==> src/rtl/alu_control_seq.sv <==
// ---------------------------------------------------------------------------
// alu_control_seq
//
// Sequenced ALU control unit. Decodes alu_op / function_input into a
// registered 3-bit alu_control code. Single-cycle operations finish on the
// accept edge. MUL and DIV start a multi-cycle unit and hold the block busy
// for a programmable number of cycles. Illegal encodings produce a NOP code
// and are counted. A flush aborts an in-flight multi-cycle operation.
//
// Handshake: a request is taken on a rising edge where
// valid_in && ready_out && !flush. ready_out is high only in IDLE. Upstream
// keeps valid_in and the request fields stable until that edge. valid_in is
// ignored in RUN.
//
// Ports:
//   clk, rst_n          clock, asynchronous active-low reset
//   valid_in            request valid
//   ready_out           block can accept (state == IDLE)
//   alu_op[1:0]         operation class
//   function_input      function field (FUNCT_W bits)
//   flush               synchronous abort / accept blocker
//   alu_control[2:0]    registered control code, held between operations
//   valid_out           one-cycle pulse when the control code is final
//   illegal             one-cycle pulse with valid_out for illegal encodings
//   mc_start            one-cycle pulse starting the multi-cycle unit
//   mc_abort            one-cycle pulse when RUN is flushed
//   busy                high while in RUN
//   illegal_count[7:0]  saturating count of accepted illegal requests
// ---------------------------------------------------------------------------
module alu_control_seq #(
  parameter int FUNCT_W    = 3,
  parameter int MUL_CYCLES = 4,
  parameter int DIV_CYCLES = 8,
  parameter int CNT_W      = 4
) (
  input  logic               clk,
  input  logic               rst_n,
  input  logic               valid_in,
  output logic               ready_out,
  input  logic [1:0]         alu_op,
  input  logic [FUNCT_W-1:0] function_input,
  input  logic               flush,
  output logic [2:0]         alu_control,
  output logic               valid_out,
  output logic               illegal,
  output logic               mc_start,
  output logic               mc_abort,
  output logic               busy,
  output logic [7:0]         illegal_count
);

  localparam logic [0:0] ST_IDLE = 1'b0;
  localparam logic [0:0] ST_RUN  = 1'b1;

  localparam logic [2:0] CODE_AND = 3'b000;
  localparam logic [2:0] CODE_OR  = 3'b001;
  localparam logic [2:0] CODE_ADD = 3'b010;
  localparam logic [2:0] CODE_MUL = 3'b011;
  localparam logic [2:0] CODE_DIV = 3'b100;
  localparam logic [2:0] CODE_NOP = 3'b101;
  localparam logic [2:0] CODE_SUB = 3'b110;
  localparam logic [2:0] CODE_SLT = 3'b111;

  // The counter is loaded with N-1 so that cnt == 0 is seen on edge N.
  localparam logic [CNT_W-1:0] MUL_LOAD = CNT_W'(MUL_CYCLES - 1);
  localparam logic [CNT_W-1:0] DIV_LOAD = CNT_W'(DIV_CYCLES - 1);

  logic [0:0]       state_q, state_d;
  logic [CNT_W-1:0] cnt_q, cnt_d;
  logic [2:0]       alu_control_q, alu_control_d;
  logic             valid_out_q, valid_out_d;
  logic             illegal_q, illegal_d;
  logic             mc_start_q, mc_start_d;
  logic             mc_abort_q, mc_abort_d;
  logic [7:0]       illegal_count_q, illegal_count_d;

  // ---------------------------------------------------------------------
  // Decode
  // ---------------------------------------------------------------------
  logic             upper_nz;
  logic [2:0]       dec_code;
  logic             dec_illegal;
  logic             dec_mc;
  logic [CNT_W-1:0] dec_load;

  // Function bits above [2:0] only exist when FUNCT_W > 3; any of them set
  // makes an R-type request illegal.
  generate
    if (FUNCT_W > 3) begin : g_upper
      assign upper_nz = |function_input[FUNCT_W-1:3];
    end else begin : g_no_upper
      assign upper_nz = 1'b0;
    end
  endgenerate

  always_comb begin
    dec_code    = CODE_NOP;
    dec_illegal = 1'b1;
    dec_mc      = 1'b0;
    dec_load    = '0;
    case (alu_op)
      2'b00: begin
        dec_code    = CODE_ADD;
        dec_illegal = 1'b0;
      end
      2'b01: begin
        dec_code    = CODE_SUB;
        dec_illegal = 1'b0;
      end
      2'b10: begin
        if (!upper_nz) begin
          dec_illegal = 1'b0;
          case (function_input[2:0])
            3'b000:  dec_code = CODE_ADD;
            3'b001:  dec_code = CODE_SUB;
            3'b010:  dec_code = CODE_AND;
            3'b011:  dec_code = CODE_OR;
            3'b100:  dec_code = CODE_SLT;
            3'b101: begin
              dec_code = CODE_MUL;
              dec_mc   = 1'b1;
              dec_load = MUL_LOAD;
            end
            3'b110: begin
              dec_code = CODE_DIV;
              dec_mc   = 1'b1;
              dec_load = DIV_LOAD;
            end
            default: begin
              dec_code    = CODE_NOP;
              dec_illegal = 1'b1;
            end
          endcase
        end
      end
      default: begin
        dec_code    = CODE_NOP;
        dec_illegal = 1'b1;
      end
    endcase
  end

  // ---------------------------------------------------------------------
  // Control FSM
  // ---------------------------------------------------------------------
  logic accept;
  assign accept = valid_in && (state_q == ST_IDLE) && !flush;

  always_comb begin
    state_d         = state_q;
    cnt_d           = cnt_q;
    alu_control_d   = alu_control_q;
    valid_out_d     = 1'b0;
    illegal_d       = 1'b0;
    mc_start_d      = 1'b0;
    mc_abort_d      = 1'b0;
    illegal_count_d = illegal_count_q;
    case (state_q)
      ST_IDLE: begin
        if (accept) begin
          alu_control_d = dec_code;
          if (dec_mc) begin
            mc_start_d = 1'b1;
            cnt_d      = dec_load;
            state_d    = ST_RUN;
          end else begin
            valid_out_d = 1'b1;
            illegal_d   = dec_illegal;
            if (dec_illegal && (illegal_count_q != 8'hFF)) begin
              illegal_count_d = illegal_count_q + 8'd1;
            end
          end
        end
      end
      ST_RUN: begin
        // Flush wins over completion; the code of the aborted op is kept.
        if (flush) begin
          state_d    = ST_IDLE;
          mc_abort_d = 1'b1;
        end else if (cnt_q == '0) begin
          state_d     = ST_IDLE;
          valid_out_d = 1'b1;
        end else begin
          cnt_d = cnt_q - CNT_W'(1);
        end
      end
      default: begin
        state_d = ST_IDLE;
      end
    endcase
  end

  always_ff @(posedge clk or negedge rst_n) begin
    if (!rst_n) begin
      state_q         <= ST_IDLE;
      cnt_q           <= '0;
      alu_control_q   <= 3'b000;
      valid_out_q     <= 1'b0;
      illegal_q       <= 1'b0;
      mc_start_q      <= 1'b0;
      mc_abort_q      <= 1'b0;
      illegal_count_q <= 8'd0;
    end else begin
      state_q         <= state_d;
      cnt_q           <= cnt_d;
      alu_control_q   <= alu_control_d;
      valid_out_q     <= valid_out_d;
      illegal_q       <= illegal_d;
      mc_start_q      <= mc_start_d;
      mc_abort_q      <= mc_abort_d;
      illegal_count_q <= illegal_count_d;
    end
  end

  assign ready_out     = (state_q == ST_IDLE);
  assign busy          = (state_q == ST_RUN);
  assign alu_control   = alu_control_q;
  assign valid_out     = valid_out_q;
  assign illegal       = illegal_q;
  assign mc_start      = mc_start_q;
  assign mc_abort      = mc_abort_q;
  assign illegal_count = illegal_count_q;

endmodule
==> config.mk <==
export PLATFORM = asap7
export DESIGN_NAME = alu_control_seq
export DESIGN_NICKNAME = d
export VERILOG_FILES = /design/src/rtl/alu_control_seq.sv
export SDC_FILE = /design/constraint.sdc
export NUM_CORES = 1
export LEC_CHECK = 0
export ABC_AREA = 0
export BUFFER_PORTS_ARGS = -buffer_cell BUFx2_ASAP7_75t_R
export CAP_MARGIN = 20
export CORE_MARGIN = 1
export CORE_UTILIZATION = 49
export CORNER = BC
export CTS_CLUSTER_SIZE = 28
export DETAILED_ROUTE_END_ITERATION = 6
export PLACE_DENSITY = 0.88
export SETUP_SLACK_MARGIN = 10.0
export SYNTH_ARGS = -nofsm -noshare
export SYNTH_HDL_FRONTEND = slang
export SYNTH_SLANG_ARGS = --single-unit
==> constraint.sdc <==
# times in ps, capacitances in fF
create_clock -name clk -period 139 [get_ports clk]
set_input_delay 13.9 -clock clk [delete_from_list [all_inputs] [get_ports clk]]
set_output_delay 13.9 -clock clk [all_outputs]
set_load 0.5 [all_outputs]
==> asap7_excerpts/config.mk <==
# Excerpt of asap7/config.mk
# A value set with ?= is a default, which the design's own settings replace.
export DONT_USE_CELLS          = *x1p*_ASAP7* *xp*_ASAP7*
export DONT_USE_CELLS          += SDF* ICG*
export IO_PLACER_H             ?= M4
export IO_PLACER_V             ?= M5
export PLACE_DENSITY ?= 0.60
export MIN_ROUTING_LAYER       ?= M2
export MIN_CLK_ROUTING_LAYER   ?= M4
export MAX_ROUTING_LAYER       ?= M7
==> asap7_excerpts/tech.lef <==
# Excerpt of asap7/lef/asap7_tech_1x_201209.lef
LAYER M1
  TYPE ROUTING ;
  DIRECTION VERTICAL ;
  PITCH 0.036 ;
  WIDTH 0.018 ;
END M1
LAYER M2
  TYPE ROUTING ;
  DIRECTION HORIZONTAL ;
  WIDTH 0.018 ;
  PITCH 0.045 0.036 ;
END M2
LAYER M3
  TYPE ROUTING ;
  DIRECTION VERTICAL ;
  PITCH 0.036 ;
  WIDTH 0.018 ;
END M3
LAYER M4
  TYPE ROUTING ;
  DIRECTION HORIZONTAL ;
  PITCH 0.048 ;
  WIDTH 0.024 ;
END M4
LAYER M5
  TYPE ROUTING ;
  DIRECTION VERTICAL ;
  PITCH 0.048 ;
  WIDTH 0.024 ;
END M5
LAYER M6
  TYPE ROUTING ;
  DIRECTION HORIZONTAL ;
  PITCH 0.064 ;
  WIDTH 0.032 ;
END M6
LAYER M7
  TYPE ROUTING ;
  DIRECTION VERTICAL ;
  PITCH 0.064 ;
  WIDTH 0.032 ;
  TYPE ROUTING ;
  DIRECTION VERTICAL ;
END M7
# Excerpt of asap7/lef/asap7sc7p5t_28_R_1x_220121a.lef
SITE asap7sc7p5t
  CLASS CORE ;
  SIZE 0.054 BY 0.270 ;
END asap7sc7p5t
==> asap7_excerpts/setRC.tcl <==
# Excerpt of asap7/setRC.tcl
# kohm/um and fF/um, for estimates until the routed wires are extracted.
set_layer_rc -layer M2 -resistance 4.62311E-02 -capacitance 1.84542E-01
set_layer_rc -layer M3 -resistance 3.63251E-02 -capacitance 1.53955E-01
set_layer_rc -layer M4 -resistance 2.03083E-02 -capacitance 1.89434E-01
set_layer_rc -layer M5 -resistance 1.93005E-02 -capacitance 1.71593E-01
set_layer_rc -layer M6 -resistance 1.18619E-02 -capacitance 1.76146E-01
set_layer_rc -layer M7 -resistance 1.25311E-02 -capacitance 1.47030E-01
set_wire_rc -signal -resistance 3.23151E-02 -capacitance 1.73323E-01
set_wire_rc -clock -resistance 5.13971E-02 -capacitance 1.44549E-01
==> asap7_excerpts/cells.lib <==
/* Parts of the Liberty data used for synthesis and timing (excerpt, values as in the source).
   Cells: for some kinds of gate, the type with the most total area after synthesis of the first
   run. It also covers part of the worst setup path after synthesis of the first run. Delay tables
   are given for some arcs of that path, cut to the rows and columns near its slews and loads. Of an
   arc's conditions, only those that set its delay on the path are kept. Further tables are
   examples, with their first few index points only. Units and nominal conditions, the same in each
   file, are given once. Other cells, attributes and tables are omitted. */
/* asap7/lib/NLDM/asap7sc7p5t_AO_RVT_FF_nldm_211120.lib.gz */
library (asap7sc7p5t_AO_RVT_FF_nldm_211120) {
  delay_model : table_lookup;
  capacitive_load_unit (1,ff);
  leakage_power_unit : "1pW";
  time_unit : "1ps";
  voltage_unit : "1V";
  nom_temperature : 0;
  nom_voltage : 0.77;
  operating_conditions (PVT_0P77V_0C) {
    process : 1;
    temperature : 0;
    voltage : 0.77;
  }
  cell (AOI21x1_ASAP7_75t_R) {
    area : 0.11664;
    leakage_power () {
      value : 80.7926;
    }
    pin (Y) {
      direction : output;
      function : "(!A1 * !B) + (!A2 * !B)";
      max_capacitance : 23.04;
    }
    pin (A1) {
      direction : input;
      capacitance : 1.23979;
      rise_capacitance : 1.22328;
      fall_capacitance : 1.23979;
    }
    pin (A2) {
      direction : input;
      capacitance : 1.08977;
      rise_capacitance : 1.08884;
      fall_capacitance : 1.08977;
    }
    pin (B) {
      direction : input;
      capacitance : 1.24162;
      rise_capacitance : 1.24162;
      fall_capacitance : 1.23913;
    }
  }
}
/* asap7/lib/NLDM/asap7sc7p5t_INVBUF_RVT_FF_nldm_220122.lib.gz */
library (asap7sc7p5t_INVBUF_RVT_FF_nldm_211120) {
  lu_table_template (delay_template_7x7_x1) {
    variable_1 : input_net_transition;
    variable_2 : total_output_net_capacitance;
  }
  power_lut_template (power_template_7x7_x1) {
    variable_1 : input_transition_time;
    variable_2 : total_output_net_capacitance;
  }
  cell (BUFx2_ASAP7_75t_R) {
    area : 0.0729;
    pin (Y) {
      direction : output;
      function : "A";
      max_capacitance : 92.16;
      timing () {
        related_pin : "A";
        timing_sense : positive_unate;
        timing_type : combinational;
        cell_rise (delay_template_7x7_x1) {
          index_1 ("5, 10, 20, 40");
          index_2 ("2.88, 5.76, 11.52, 23.04");
          values ( \
            "15.1458, 19.2469, 27.0069, 42.2618", \
            "16.6819, 20.7855, 28.5441, 43.7948", \
            "19.4002, 23.4934, 31.2509, 46.5124", \
            "23.184, 27.2907, 35.1222, 50.3904" \
          );
        }
      }
    }
    pin (A) {
      direction : input;
      capacitance : 0.577042;
      rise_capacitance : 0.577042;
      fall_capacitance : 0.576706;
    }
  }
  cell (INVx1_ASAP7_75t_R) {
    area : 0.04374;
    leakage_power () {
      value : 32.6162;
    }
    pin (Y) {
      direction : output;
      function : "!A";
      max_capacitance : 46.08;
      internal_power () {
        related_pin : "A";
        rise_power (power_template_7x7_x1) {
          index_1 ("5, 10, 20");
          index_2 ("0.72, 1.44");
          values ( \
            "0.156114, 0.160783", \
            "0.150311, 0.153121", \
            "0.152338, 0.153436" \
          );
        }
      }
    }
    pin (A) {
      direction : input;
      capacitance : 0.683716;
      rise_capacitance : 0.683678;
      fall_capacitance : 0.683716;
    }
  }
}
/* asap7/lib/NLDM/asap7sc7p5t_SIMPLE_RVT_FF_nldm_211120.lib.gz */
library (asap7sc7p5t_SIMPLE_RVT_FF_nldm_250407) {
  lu_table_template (delay_template_7x7) {
    variable_1 : input_net_transition;
    variable_2 : total_output_net_capacitance;
  }
  cell (AND4x2_ASAP7_75t_R) {
    area : 0.11664;
    pin (Y) {
      direction : output;
      function : "(A * B * C * D)";
      max_capacitance : 92.16;
      timing () {
        related_pin : "B";
        timing_sense : positive_unate;
        timing_type : combinational;
        cell_rise (delay_template_7x7) {
          index_1 ("5, 10, 20");
          index_2 ("1.44, 2.88");
          values ( \
            "25.0869, 28.3533", \
            "26.0284, 29.3006", \
            "28.0405, 31.3066" \
          );
        }
      }
    }
    pin (A) {
      direction : input;
      capacitance : 0.656848;
      rise_capacitance : 0.655768;
      fall_capacitance : 0.656848;
    }
    pin (B) {
      direction : input;
      capacitance : 0.613642;
      rise_capacitance : 0.613642;
      fall_capacitance : 0.602716;
    }
    pin (C) {
      direction : input;
      capacitance : 0.611367;
      rise_capacitance : 0.611367;
      fall_capacitance : 0.600087;
    }
    pin (D) {
      direction : input;
      capacitance : 0.629098;
      rise_capacitance : 0.629098;
      fall_capacitance : 0.616871;
    }
  }
  cell (AND5x2_ASAP7_75t_R) {
    area : 0.2916;
    pin (Y) {
      direction : output;
      function : "(A * B * C * D * E)";
      max_capacitance : 368.64;
      timing () {
        related_pin : "A";
        timing_sense : positive_unate;
        timing_type : combinational;
        cell_rise (delay_template_7x7) {
          index_1 ("20, 40, 80");
          index_2 ("5.76, 11.52");
          values ( \
            "32.7199, 41.7832", \
            "36.6275, 45.8264", \
            "41.5817, 50.7573" \
          );
        }
      }
    }
    pin (A) {
      direction : input;
      capacitance : 1.08663;
      rise_capacitance : 1.08328;
      fall_capacitance : 1.08663;
    }
    pin (B) {
      direction : input;
      capacitance : 1.0386;
      rise_capacitance : 1.0386;
      fall_capacitance : 1.00759;
    }
    pin (C) {
      direction : input;
      capacitance : 1.07039;
      rise_capacitance : 1.07039;
      fall_capacitance : 1.03911;
    }
    pin (D) {
      direction : input;
      capacitance : 1.03709;
      rise_capacitance : 1.03709;
      fall_capacitance : 1.00225;
    }
    pin (E) {
      direction : input;
      capacitance : 1.02537;
      rise_capacitance : 1.02537;
      fall_capacitance : 0.990492;
    }
  }
  cell (XNOR2x1_ASAP7_75t_R) {
    area : 0.17496;
    pin (Y) {
      direction : output;
      function : "(A * B) + (!A * !B)";
      max_capacitance : 46.08;
      timing () {
        related_pin : "B";
        timing_sense : positive_unate;
        timing_type : combinational;
        when : "A";
        cell_rise (delay_template_7x7) {
          index_1 ("10, 20, 40");
          index_2 ("0.72, 1.44, 2.88");
          values ( \
            "15.2475, 16.6891, 19.1478", \
            "16.9695, 18.4264, 20.9045", \
            "19.5197, 21.0044, 23.5344" \
          );
        }
      }
    }
    pin (A) {
      direction : input;
      capacitance : 1.68122;
      rise_capacitance : 1.63658;
      fall_capacitance : 1.68122;
    }
    pin (B) {
      direction : input;
      capacitance : 1.69924;
      rise_capacitance : 1.68495;
      fall_capacitance : 1.69924;
    }
  }
}
/* asap7/lib/NLDM/asap7sc7p5t_SEQ_RVT_FF_nldm_220123.lib */
library (asap7sc7p5t_SEQ_RVT_FF_nldm_220123) {
  lu_table_template (delay_template_7x7) {
    variable_1 : input_net_transition;
    variable_2 : total_output_net_capacitance;
  }
  power_lut_template (passive_power_template_7x1) {
    variable_1 : input_transition_time;
  }
  cell (DFFASRHQNx1_ASAP7_75t_R) {
    area : 0.37908;
    leakage_power () {
      value : 190.671;
    }
    pin (QN) {
      direction : output;
      function : "IQN";
      max_capacitance : 46.08;
      timing () {
        related_pin : "CLK";
        timing_sense : non_unate;
        timing_type : rising_edge;
        cell_rise (delay_template_7x7) {
          index_1 ("5, 10, 20");
          index_2 ("0.72, 1.44");
          values ( \
            "36.9439, 40.4758", \
            "38.459, 42.001", \
            "41.1668, 44.7092" \
          );
        }
      }
    }
    pin (CLK) {
      direction : input;
      capacitance : 0.503152;
      rise_capacitance : 0.503152;
      fall_capacitance : 0.502958;
      internal_power () {
        when : "(!D * !RESETN * !SETN * !QN)";
        rise_power (passive_power_template_7x1) {
          index_1 ("5, 10");
          values ( \
            "0.3345, 0.32966" \
          );
        }
      }
    }
    pin (D) {
      direction : input;
      capacitance : 0.623429;
      rise_capacitance : 0.623429;
      fall_capacitance : 0.620511;
    }
    pin (RESETN) {
      direction : input;
      capacitance : 0.802909;
      rise_capacitance : 0.802909;
      fall_capacitance : 0.800303;
    }
    pin (SETN) {
      direction : input;
      capacitance : 1.16446;
      rise_capacitance : 1.16211;
      fall_capacitance : 1.16446;
    }
    ff (IQN,IQNN) {
      clear : "!SETN";
      clocked_on : "CLK";
      next_state : "!D";
      preset : "!RESETN";
    }
  }
}
After elaboration in Yosys (flattened, before gate mapping)
Cells that the tools add are included.
{"block": "word_totals", "ff_bits": 20, "latchBits": 0, "mem_bits_rw": 0, "mem_bits_ro": 0, "in_bits": 9, "output_inout_bits": 17, "n_memories": 0}
{"block": "op_classes", "add_sub_neg": 2, "multipliers": 0, "div_mod_pow": 0, "magnitude_cmp": 0, "eq_ne": 13, "shift": 0, "n_mux": 29, "bitwise": 2, "reduce_logical": 13}
{"operator": "case mux 3 bit (7 select lines)", "count": 1}
{"operator": "2-to-1 mux 1 bit", "count": 17}
{"operator": "2-to-1 mux 4 bit", "count": 4}
{"operator": "equality test 3 bit, second input constant", "count": 3}
{"operator": "case mux 3 bit (3 select lines)", "count": 1}
{"operator": "adder 8 x 1 -> 8 bit, second input constant", "count": 1}
{"operator": "!= test 8 bit, second input constant", "count": 1}
{"operator": "case mux 4 bit (2 select lines)", "count": 1}
{"operator": "AND reduction 4 bit", "count": 2}
{"operator": "OR reduction 7 bit", "count": 1}
{"operator": "equality test 3 x 2 -> 1 bit, second input constant", "count": 2}
{"operator": "case mux 1 bit (2 select lines)", "count": 3}
{"operator": "case mux 3 bit (2 select lines)", "count": 1}
{"operator": "zero test 4 bit", "count": 1}
{"operator": "!= test 2 x 1 -> 1 bit, second input constant", "count": 2}
{"operator": "!= test 2 bit, second input constant", "count": 2}
{"operator": "OR reduction 2 bit", "count": 2}
{"operator": "subtractor 4 x 1 -> 4 bit, second input constant", "count": 1}
{"operator": "equality test 3 x 1 -> 1 bit, second input constant", "count": 1}
{"operator": "logical AND 1 bit", "count": 3}
{"operator": "zero test 3 bit", "count": 1}
{"operator": "2-to-1 mux 3 bit", "count": 1}
{"operator": "equality test 2 x 1 -> 1 bit, second input constant", "count": 1}
{"operator": "equality test 2 bit, second input constant", "count": 1}
{"operator": "4 further kinds", "count": 5}

Longest topological paths before layout
Gate-level depths: netlist of the first run.
{"block": "logic_depth", "word_depth": 7, "mapped_depth": 6, "depth_no_buf": 4}

Worst setup path after synthesis of the first run
No wires, ideal clock.
{"block": "synth_timing", "kind": "register to register", "startpoint": "register state_q, in the netlist busy", "endpoint": "register illegal_count_q[3], in the netlist illegal_count[3]", "t_arrival_ps": 147.5, "required_ps": 123.6, "path_slack_ps": -23.8, "stages_incl_launch_ff": 6, "synth_period_minus_slack_ps": 162.8, "path_cell_list": "DFFASRHQNx1 BUFx2 AND5x2 BUFx6f AND4x2 XNOR2x1"}
{"block": "synth_via", "elab_chain_len": 4}
{"item": "start: declaration", "line_no": "68", "text": "logic [0:0] state_q, state_d;"}
{"item": "start signal: assignment", "line_no": "204", "text": "state_q <= state_d;"}
{"item": "inverter 1 bit (*)"}
{"item": "logical AND 1 bit (2 in a row)", "line_no": "147", "text": "assign accept = valid_in && (state_q == ST_IDLE) && !flush;"}
{"item": "AND reduction 4 bit (no source line) (*)"}
{"item": "end signal: assignment", "line_no": "211", "text": "illegal_count_q <= illegal_count_d;"}
{"item": "end: declaration", "line_no": "75", "text": "logic [7:0] illegal_count_q, illegal_count_d;"}
Every way passes the cells marked *; elsewhere a longest branch is shown, timed or not.
A chain may end at the register's enable or synchronous reset.

Worst setup path after layout of the first run
{"block": "layout_timing", "startpoint": "register illegal_count_q[0], in the netlist illegal_count[0]", "endpoint": "register illegal_count_q[5], in the netlist illegal_count[5]"}
{"block": "layout_via", "elab_chain_len": 3, "elab_cells_between_ends": 4}
{"item": "parallel branches: the longest is 3 deep, another holds adder 8 x 1 -> 8 bit"}
Several ways; the timed one is not identified.

Use of the excerpt's cells after synthesis of the first run
{"cell_type": "DFFASRHQNx1", "count": 20, "total_area_um2": 7.582}
{"cell_type": "INVx1", "count": 26, "total_area_um2": 1.137}
{"cell_type": "AOI21x1", "count": 7, "total_area_um2": 0.816}
{"cell_type": "AND4x2", "count": 3, "total_area_um2": 0.350}
{"cell_type": "XNOR2x1", "count": 2, "total_area_um2": 0.350}
{"cell_type": "AND5x2", "count": 1, "total_area_um2": 0.292}
{"cell_type": "BUFx2", "count": 1, "total_area_um2": 0.073}
{"cell_type": "types not in the excerpt (23)", "count": 52, "total_area_um2": 5.438}
{"cell_type": "total", "count": 112, "total_area_um2": 16.038}

Cell delays on the worst setup path before layout of the first run
No wires, ideal clock.
{"block": "synth_launch", "kind": "register to register", "launch_clk_at_ps": 0.0}
{"cell_type": "DFFASRHQNx1", "pins": "CLK->QN", "edges": "rise->rise", "input_slew_ps": 0.0, "load_cap_fF": 1.08, "cell_delay_ps": 37.2}
{"cell_type": "BUFx2", "pins": "A->Y", "edges": "rise->rise", "input_slew_ps": 15.9, "load_cap_fF": 6.20, "cell_delay_ps": 23.0}
{"cell_type": "AND5x2", "pins": "A->Y", "edges": "rise->rise", "input_slew_ps": 21.4, "load_cap_fF": 1.33, "cell_delay_ps": 26.0}
{"cell_type": "BUFx6f", "pins": "A->Y", "edges": "rise->rise", "input_slew_ps": 11.9, "load_cap_fF": 7.78, "cell_delay_ps": 16.0}
{"cell_type": "AND4x2", "pins": "B->Y", "edges": "rise->rise", "input_slew_ps": 11.2, "load_cap_fF": 2.74, "cell_delay_ps": 29.2}
{"cell_type": "XNOR2x1", "pins": "B->Y", "edges": "rise->rise", "input_slew_ps": 16.2, "load_cap_fF": 0.62, "cell_delay_ps": 16.1}
{"block": "synth_capture", "t_arrival_ps": 147.5, "required_ps": 123.6, "path_slack_ps": -23.8}

==> results.ini, run 1 <==
[synth]
synth_area_um2=16.0
ys_warn_count=1
ys_seq_elements=20
async_reset_ff_share_pct=100
syn_area_per_cell_um2=0.143
seq_area_frac_synth_pct=47.3
ys_types=30
postSynthCellCount=112
synth_top_flop_cell=DFFASRHQNx1

[timing]
finClkSkew_ps=3.35
hold_viol=0
period_needed_ps=150
max_freq_mhz=6680
finalSetupViolations=15
slew_headroom_pct=79.2
timing.final.crit_share_pct=108
rsz0062_at_grt=true
final-max-slew-violation-count=0
tns_ps=-99.6
timing_worst_slew_pin_value_ps=66.7
timing.final.ws_setup_ps=-10.6

[drt]
drcViolationCount=0
ant_nets=0
routed_via_density=5.50
dr.pass1.iters=4
drtIter0Drc=32
post_drt_wl_per_cell_um=1.36
drt_wl_total_um=328
dr_total_vias=1330

[critical_path]
cp.arrival_ps=170
crit_path_start_kind=register
cp_cell_sequence=OR4x1, INVx1, AND4x2, XNOR2x1
reg2reg_slack_ps=-11
crit_type=register to register
ff2ff_path_depth=4
end_kind=register
r2r-end=illegal_count[5]
worstPathRequired_ps=160
max_stage_delay_ps=46
crit_fanout=3
rr_startpoint=illegal_count[0]
cp_slowest_cell=DFFASRHQNx1

[global_route]
grt_pass1_vias=1348
grt_max_degree=21
track_usage_pct=7.13
gr-total-overflow=0
grt_pass1_wl_um=556

[finish]
regArea_um2=7.58
final_common_cell=BUFx3
multi_input_area_um2=7.17
final_util_pct=80.0
nNetsFinal=212
drive_above_1_share_pct=55.0
fill_cells=146
syn2layout_area_growth_pct=52.7
final_cell_mix=BUFx3, BUFx2, DFFASRHQNx1, TIEHIx1, INVx1
antenna_cells=0

[die]
die_x_um=7.72
num_io_pins=26
dieArea_um2=59.6
rows=20
initial_utilization_pct=52.4
fp.dieH_um=7.72
core_um2=30.6

[clocking]
htreeDepth=1
clkSlewWorstSetupHoldPaths_ps=25
clock_sinks=20
insertion_delay_ps=34
cts.path.max_buffers=2
cts_root_buffer=BUFx2
cts_tree=done
cts_buffers=3

[placement]
port_buffers=25
pre_cts_slack_ps=-7.87
dp.final_hpwl_um=251
gp_congestion=0.469

[hold_path]
holdPathStages=3
min_to=alu_control[1]
hp-class=primary input to register
min_from=alu_op[1]

[pwr]
power_density_nw_per_um2=34700
vdd_drop_max_mv=18.9
total_power_mw=0.850
p_leak_nw=14.5

[outcome]
status=complete, but fails checks
violations=negative setup slack

[flow_run]
drv_cap=0

-- how the worst max path moves through the flow --
stage	start	to	cells after the start
2_1_floorplan	busy	illegal_count[3]	5
3_3_place_gp	busy	cnt_q[1]	4
3_5_place_dp	busy	illegal_count[5]	3
4_1_cts	illegal_count[0]	illegal_count[5]	4
5_1_grt	illegal_count[0]	illegal_count[5]	4
6_report	illegal_count[0]	illegal_count[5]	4
-- metrics by stage --
stage / hold slack [ps] / instance area [um^2] / cells
after floorplan: -3.00 / 16.9 / 131
after global placement: 23.3 / 22.1 / 223
after detailed placement: 23.3 / 22.1 / 223
after CTS: 3.61 / 24.1 / 239
after global routing: 3.13 / 24.5 / 242
final: 3.53 / 24.5 / 242
-- report_power, final --
part	internal, mW	switching (mW)	total, mW	leakage, nW
registers	0.246	0.0264	0.273	2.32
logic	0.258	0.193	0.451	11.9
clock network	0.0617	0.0652	0.127	0.283
total	0.566	0.285	0.850	14.5
-- synthesized netlist by cell type, types with 2 or more instances --
| library cell | n | share of area [%] |
|---|---|---|
| INVx1 | 26 | 7.1 |
| DFFASRHQNx1 | 20 | 47 |
| AOI21x1 | 7 | 5.1 |
| AND2x2 | 6 | 3.3 |
| AO21x1 | 5 | 2.7 |
| NOR2x1 | 4 | 2.2 |
| OA21x2 | 4 | 2.5 |
| OR4x1 | 4 | 2.5 |
| AND3x1 | 3 | 1.6 |
| AND4x2 | 3 | 2.2 |
| OA211x2 | 3 | 2.2 |
| AND4x1 | 2 | 1.3 |
| AND5x1 | 2 | 1.5 |
| BUFx6f | 2 | 1.8 |
| INVx2 | 2 | 0.73 |
| NAND2x1 | 2 | 1.1 |
| OR2x2 | 2 | 1.1 |
| OR3x1 | 2 | 1.1 |
| XNOR2x1 | 2 | 2.2 |
-- logic make-up (layout without fill, tap and decap cells) --
logic type      Yosys count  after routing  synth area share (%)
other cells               1             20                 0.273
simple gates             31             31                  19.6
flops                    20             20                  47.3
xor+xnor                  4              4                  4.18
compound gates           25             25                  18.5
buf+inv                  31            102                  10.1
-- layout make-up --
type | instances | share of cell area, %
Clock buffer | 4 | 1.61
Tap cell | 40 | 4.76
Timing Repair Buffer | 70 | 24.2
Sequential cell | 20 | 31.0
Multi-Input combinational cell | 60 | 29.3
Tie cell | 20 | 3.57
Inverter | 28 | 5.65
-- critical path: cells and delay by family (launching register included) --
family,cells,cell delay [ps]
and+or+nand+nor,2,62
xor gates and xnor gates,1,16
DFF,1,46
buffers and inverters,1,11
-- layer usage --
metal	up-vias	wire length, um	share of wire (%)	global-route usage (%)
M4	10	37	11	2.38
M2	708	104	32	13.9
M6	0	0	0	0
M5	0	8	2.4	2.07
M3	85	178	54	16.2
M1	527	-	-	-
M7	-	0	0	0
-- what timing repair did --
action,in CTS,in global routing
hold buffers,2,0
setup buffers,11,3
endpoints found under the hold margin,20,0
endpoints found under the setup margin,26,28
resized for setup,16,7
pin swaps,10,3
-- sequential cells by signal, summed over array words and instances (netlist names) --
signal / count
cnt_q: 4
illegal: 1
valid_out: 1
busy: 1
illegal_count: 8
mc_start: 1
mc_abort: 1
alu_control: 3
No activity file was read; power rests on OpenSTA's default activity.
==> run 2, diff against run 1 <==
--- a/config.mk
+++ b/config.mk
@@ -13,6 +13,7 @@
 export CORNER = BC
 export CTS_CLUSTER_SIZE = 28
 export DETAILED_ROUTE_END_ITERATION = 6
+export HOLD_SLACK_MARGIN = 10.0
 export PLACE_DENSITY = 0.88
 export SETUP_SLACK_MARGIN = 10.0
 export SYNTH_ARGS = -nofsm -noshare
==> run 2 against run 1 <==
The run still ends with negative setup slack unresolved. Clock power barely moved. Clock-buffer cell count did not move. Die area did not move. Critical endpoint unchanged. Highest routed layer unchanged.
==> results.ini, run 2 (same netlist as run 1, synthesis figures left out) <==
[timing]
tns_ps=-101  ; -1.37 ps
fin_hold_ws_ps=13.4  ; +9.87 ps
timing_worst_slew_pin_value_ps=66.6  ; -0.0775 ps
timing.final.ws_setup_ps=-10.8  ; -0.197 ps
finalSetupViolations=15  ; unchanged
final-max-slew-violation-count=0  ; unchanged
hold_viol=0  ; unchanged
period_needed_ps=150  ; +0.197 ps
timing.final.crit_share_pct=108  ; +0.14 points
rsz0062_at_grt=true
max_freq_mhz=6680  ; -0.13%
finClkSkew_ps=3.35  ; +0.000420 ps
slew_headroom_pct=79.2  ; about the same

[critical_path]
crit_type=register to register
worstPathRequired_ps=160  ; about the same
max_stage_delay_ps=46  ; about the same
cp_num_buf_inv=1  ; unchanged
cp-startpoint=illegal_count[0]
cp_slowest_cell=DFFASRHQNx1
path_depth=4  ; unchanged
crit_path_start_kind=register
ff2ff_path_depth=4  ; unchanged
crit_fanout=3  ; unchanged
cp.arrival_ps=170  ; about the same
cp_cell_sequence=OR4x1, INVx1, AND4x2, XNOR2x1
end_kind=register
crit_family=simple AND/OR/NAND/NOR gates
rr_startpoint=illegal_count[0]

[pwr]
clkPwrFrac_pct=15.0  ; about the same
sw_frac_of_total_pct=33.5  ; +0.075 points
total_power_mw=0.847  ; -0.37%
vdd_drop_max_mv=18.2  ; -3.9%
p_leak_nw=14.7  ; +0.99%
power_density_nw_per_um2=34200  ; -1.5%
p_sw_mw=0.284  ; -0.14%
p_int_mw=0.563  ; -0.48%
pwr-share-seq_pct=32.2  ; about the same
p_comb_share_pct=52.8  ; -0.2 points

[global_route]
grt_pass1_vias=1359  ; +0.82%
track_usage_pct=7.34  ; +0.21 points
grtUsagem4_pct=2.52  ; +0.14 points
top_usage_layer=M3
grt_pass1_wl_um=570  ; +2.5%
m2_usage_pct=14.1  ; +0.19 points
grt_max_degree=21  ; unchanged
gr-total-overflow=0  ; unchanged
use_m3_pct=16.8  ; +0.64 points

[die]
num_io_pins=26  ; unchanged
rows=20  ; unchanged
core_um2=30.6  ; unchanged
die_x_um=7.72  ; unchanged
fp.dieH_um=7.72  ; unchanged
initial_utilization_pct=52.4  ; unchanged
dieArea_um2=59.6  ; unchanged

[flow_run]
drv_cap=0  ; unchanged

[hold_path]
min_from=valid_in
holdPathStages=3  ; unchanged
hp-class=primary input to register

[placement]
port_buffers=25  ; unchanged
dp.cells=223  ; unchanged
gp_congestion=0.469  ; unchanged
dp.final_hpwl_um=251  ; unchanged

[drt]
dr.pass1.iters=3  ; -1
ant_nets=0  ; unchanged
drtIter0Drc=33  ; +3.1%
dr_total_vias=1345  ; +1.1%
routed_via_density=5.47  ; -0.52%
drcViolationCount=0  ; unchanged
post_drt_wl_per_cell_um=1.35  ; -0.13%
drt_wl_total_um=333  ; +1.5%

[finish]
fin_cells=246  ; +1.7%
syn2layout_area_growth_pct=54.5
nNetsFinal=216  ; +1.9%
final_common_cell=BUFx3
drive_above_1_share_pct=55.8  ; +0.87 points
final_util_pct=80.9  ; +0.90 points
antenna_cells=0  ; unchanged
final_cell_mix=BUFx3, BUFx2, DFFASRHQNx1, TIEHIx1, INVx1
largest_reg_flops=8  ; unchanged

[clocking]
clock_sinks=20  ; unchanged
cts.path.max_buffers=2  ; unchanged
insertion_delay_ps=34  ; about the same
cts_tree=done
cts_root_buffer=BUFx2
cts_buffers=3  ; unchanged
htreeDepth=1  ; unchanged
clkSlewWorstSetupHoldPaths_ps=25  ; about the same

[outcome]
status=complete, but fails checks
violations=negative setup slack

run 2: layout make-up:
class | count | area (um^2)
fill | 144 | 5.85
timing repair buffer | 74 | 6.20
tie | 20 | 0.875
sequential | 20 | 7.58
multi-input combinational | 60 | 7.17
tap | 40 | 1.17
inverter | 28 | 1.39
clock buffer | 4 | 0.394
run 2: worst paths after layout:
kind                               endpoint  slack (ps)
setup / recovery           illegal_count[5]         -11
hold / removal                         busy          13
setup reg to reg           illegal_count[5]         -11
hold reg to reg              alu_control[1]          40
max in group asynchronous           illegal         103
min in group asynchronous  illegal_count[0]          18
run 2: per-layer routing:
metal	up-vias	wire [um]
M4	10	34
M6	0	0
M3	82	185
M5	0	8
M1	535	-
M2	718	105
M7	-	0
run 2: tightest hold or removal path, cell delays in order:
cell	delay (ps)
BUFx2	13
AND3x1	14
AO21x2	21
run 2: per-stage QoR:
| step | setup WS, ps | area (um^2) |
|---|---|---|
| after floorplan | -19.1 | 16.9 |
| after global placement | -6.63 | 22.1 |
| after detailed placement | -7.87 | 22.1 |
| after CTS | -9.67 | 24.5 |
| after global routing | -13.0 | 24.8 |
| final | -10.8 | 24.8 |
run 2: what timing repair did:
action                     CTS  global route
pin swaps                   10             3
setup buffers               11             2
gates resized for setup     16             7
hold buffers                 7             0
hold endpoints to repair    24             0
setup endpoints to repair   26            28
run 2: power groups by stage:
stage	registers [mW]	clock network [mW]	logic, mW
after floorplan	0.297	0	0.165
after global placement	0.278	0	0.341
after global routing	0.276	0.133	0.468
final	0.273	0.127	0.448
after CTS	0.273	0.127	0.432
after detailed placement	0.280	0	0.346
==> run 3, diff against run 2 <==
--- a/config.mk
+++ b/config.mk
@@ -9,13 +9,12 @@
 export BUFFER_PORTS_ARGS = -buffer_cell BUFx2_ASAP7_75t_R
 export CAP_MARGIN = 20
 export CORE_MARGIN = 1
-export CORE_UTILIZATION = 49
+export CORE_UTILIZATION = 54
 export CORNER = BC
 export CTS_CLUSTER_SIZE = 28
 export DETAILED_ROUTE_END_ITERATION = 6
 export HOLD_SLACK_MARGIN = 10.0
-export PLACE_DENSITY = 0.88
-export SETUP_SLACK_MARGIN = 10.0
+export PLACE_DENSITY = 0.92
 export SYNTH_ARGS = -nofsm -noshare
 export SYNTH_HDL_FRONTEND = slang
 export SYNTH_SLANG_ARGS = --single-unit
==> constraint.sdc (replaced) <==
# times in ps, capacitances in fF
create_clock -name clk -period 163 [get_ports clk]
set_input_delay 24.45 -clock clk [delete_from_list [all_inputs] [get_ports clk]]
set_output_delay 24.45 -clock clk [all_outputs]
set_load 0.5 [all_outputs]
==> run 3 against run 2 <==
Wire length shrank 11%. Cell count shrank 12%. Via count shrank 10%. The run now ends clean.
==> results.ini, run 3 (same netlist as run 1, synthesis figures left out) <==
[outcome]
status=finished, final reports clean

[clocking]
insertion_delay_ps=33  ; about the same
htreeDepth=1  ; unchanged
clkSlewWorstSetupHoldPaths_ps=24  ; about the same
cts_resized=0  ; -16
cts_root_buffer=BUFx2
cts.path.max_buffers=2  ; unchanged
clock_sinks=20  ; unchanged
cts_tree=done
cts_buffers=3  ; unchanged

[drt]
routed_via_density=5.59  ; +2.3%
dr_total_vias=1208  ; -10%
dr.pass1.iters=2  ; -1
drcViolationCount=0  ; unchanged
post_drt_wl_per_cell_um=1.37  ; +0.89%
drtIter0Drc=22  ; -33%
ant_nets=0  ; unchanged
drt_wl_total_um=295  ; -11%

[critical_path]
worstPathRequired_ps=184  ; +24 ps
crit_fanout=3  ; unchanged
ff2ff_path_depth=4  ; unchanged
cp_slowest_cell=DFFASRHQNx1
cp_cell_sequence=OR4x1, INVx1, AND4x2, XNOR2x1
r2r-end=illegal_count[5]
crit_type=register to register
max_stage_delay_ps=52  ; +6 ps
cp.arrival_ps=178  ; +8 ps
end_kind=register
reg2reg_slack_ps=5  ; +16 ps
rr_startpoint=illegal_count[0]
crit_path_start_kind=register

[hold_path]
holdPathStages=3  ; unchanged
min_to=alu_control[1]
min_from=alu_op[1]
hp-class=primary input to register

[finish]
regArea_um2=7.58  ; unchanged
fill_cells=137  ; -4.9%
drive_above_1_share_pct=42.1  ; -14 points
final_common_cell=BUFx2
multi_input_area_um2=6.79  ; -5.3%
largest_reg_flops=8  ; unchanged
nNetsFinal=188  ; -13%
final_cell_mix=BUFx2, INVx1, DFFASRHQNx1, TIEHIx1, BUFx3
syn2layout_area_growth_pct=34.8
antenna_cells=0  ; unchanged

[timing]
hold_viol=0  ; unchanged
timing.final.ws_setup_ps=5.49  ; +16.3 ps
rsz0062_at_grt=false
finalSetupViolations=0  ; -15
final-max-slew-violation-count=0  ; unchanged
finClkSkew_ps=2.27  ; -1.08 ps
period_needed_ps=158  ; +7.70 ps
timing_worst_slew_pin_value_ps=64.1  ; -2.53 ps
slew_headroom_pct=80.0  ; +0.79 points
tns_ps=0  ; +101 ps
max_freq_mhz=6350  ; -4.9%
timing.final.crit_share_pct=96.6  ; -11 points

[global_route]
grt_max_degree=21  ; unchanged
top_usage_layer=M3
gr-total-overflow=0  ; unchanged
track_usage_pct=7.13  ; -0.21 points
grt_pass1_vias=1159  ; -15%
use_m3_pct=15.0  ; -1.8 points
m2_usage_pct=14.7  ; +0.60 points
grtUsagem4_pct=2.46  ; -0.059 points
grt_pass1_wl_um=519  ; -8.9%

[die]
fp.dieH_um=7.45  ; -3.5%
initial_utilization_pct=57.9  ; +5.5 points
core_um2=27.7  ; -9.5%
num_io_pins=26  ; unchanged
die_x_um=7.45  ; -3.5%
rows=19  ; -5.0%
dieArea_um2=55.5  ; -6.9%

[placement]
dp.final_hpwl_um=247  ; -1.8%
port_buffers=25  ; unchanged
gp_congestion=0.493  ; +5.3%
pre_cts_slack_ps=8.02  ; +15.9 ps

[flow_run]
drv_cap=0  ; unchanged

[pwr]
p_leak_nw=11.3  ; -23%
vdd_drop_max_mv=13.8  ; -24%
power_density_nw_per_um2=27600  ; -19%
total_power_mw=0.597  ; -30%

-- run 3: changes by cell type in the layout (fill, tap and decap cells not counted), sizes merged --
cell / delta
BUF: -28
-- run 3: how the worst max path moves through the flow --
| stage | start | end | slack [ps] | cells after the start |
|---|---|---|---|---|
| 3_3_place_gp | function_input[0] | illegal_count[3] | 11 | 5 |
| 6_report | illegal_count[0] | illegal_count[5] | 5 | 4 |
| 5_1_grt | illegal_count[0] | illegal_count[5] | 0.5 | 4 |
| 2_1_floorplan | busy | illegal_count[3] | 0.2 | 5 |
| 4_1_cts | illegal_count[1] | illegal_count[5] | 5 | 4 |
| 3_5_place_dp | function_input[0] | illegal_count[5] | 8 | 5 |
-- run 3: cell type report --
type / instances / share of cell area, %
tie: 20 / 4.05
clock buffer: 4 / 1.82
tap: 38 / 5.12
timing repair buffer: 46 / 16.7
multi-input combinational: 60 / 31.4
inverter: 28 / 5.80
sequential: 20 / 35.1
-- run 3: power by group --
part / switching (mW) / internal (mW) / total, mW
sequential: 0.0300 / 0.210 / 0.240
combinational: 0.122 / 0.127 / 0.249
clock: 0.0552 / 0.0526 / 0.108
-- run 3: timing repair --
item / CTS / global route
hold buffers: 3 / 0
gates cloned: 0 / 0
setup endpoints to repair: 1 / 1
endpoints found under the hold margin: 21 / 0
setup buffers: 1 / 1
pin swaps: 0 / 0
-- run 3: stage by stage --
| step | instance area [um^2] | cells | util [%] | hold slack (ps) |
|---|---|---|---|---|
| after global routing | 21.6 | 216 | 78.1 | 14.5 |
| after global placement | 20.8 | 207 | 75.2 | 34.0 |
| final | 21.6 | 216 | 78.1 | 14.6 |
| after CTS | 21.5 | 215 | 77.7 | 14.0 |
| after detailed placement | 20.8 | 207 | 75.2 | 34.4 |
| after floorplan | 16.9 | 131 | - | 7.55 |
-- run 3: worst max-delay path, delay by kind of cell (launching register included) --
kind	cells	cell delay, ps
XOR/XNOR	1	17
flip-flops	1	52
buffers and inverters	1	12
AND/OR/NAND/NOR	2	63
-- run 3: metal layers --
metal	wire length (um)	up-vias	part of all wire, %
M7	0	-	0
M1	-	478	-
M5	8	0	2.7
M3	157	70	53
M2	99	649	34
M6	0	0	0
M4	29	11	9.8
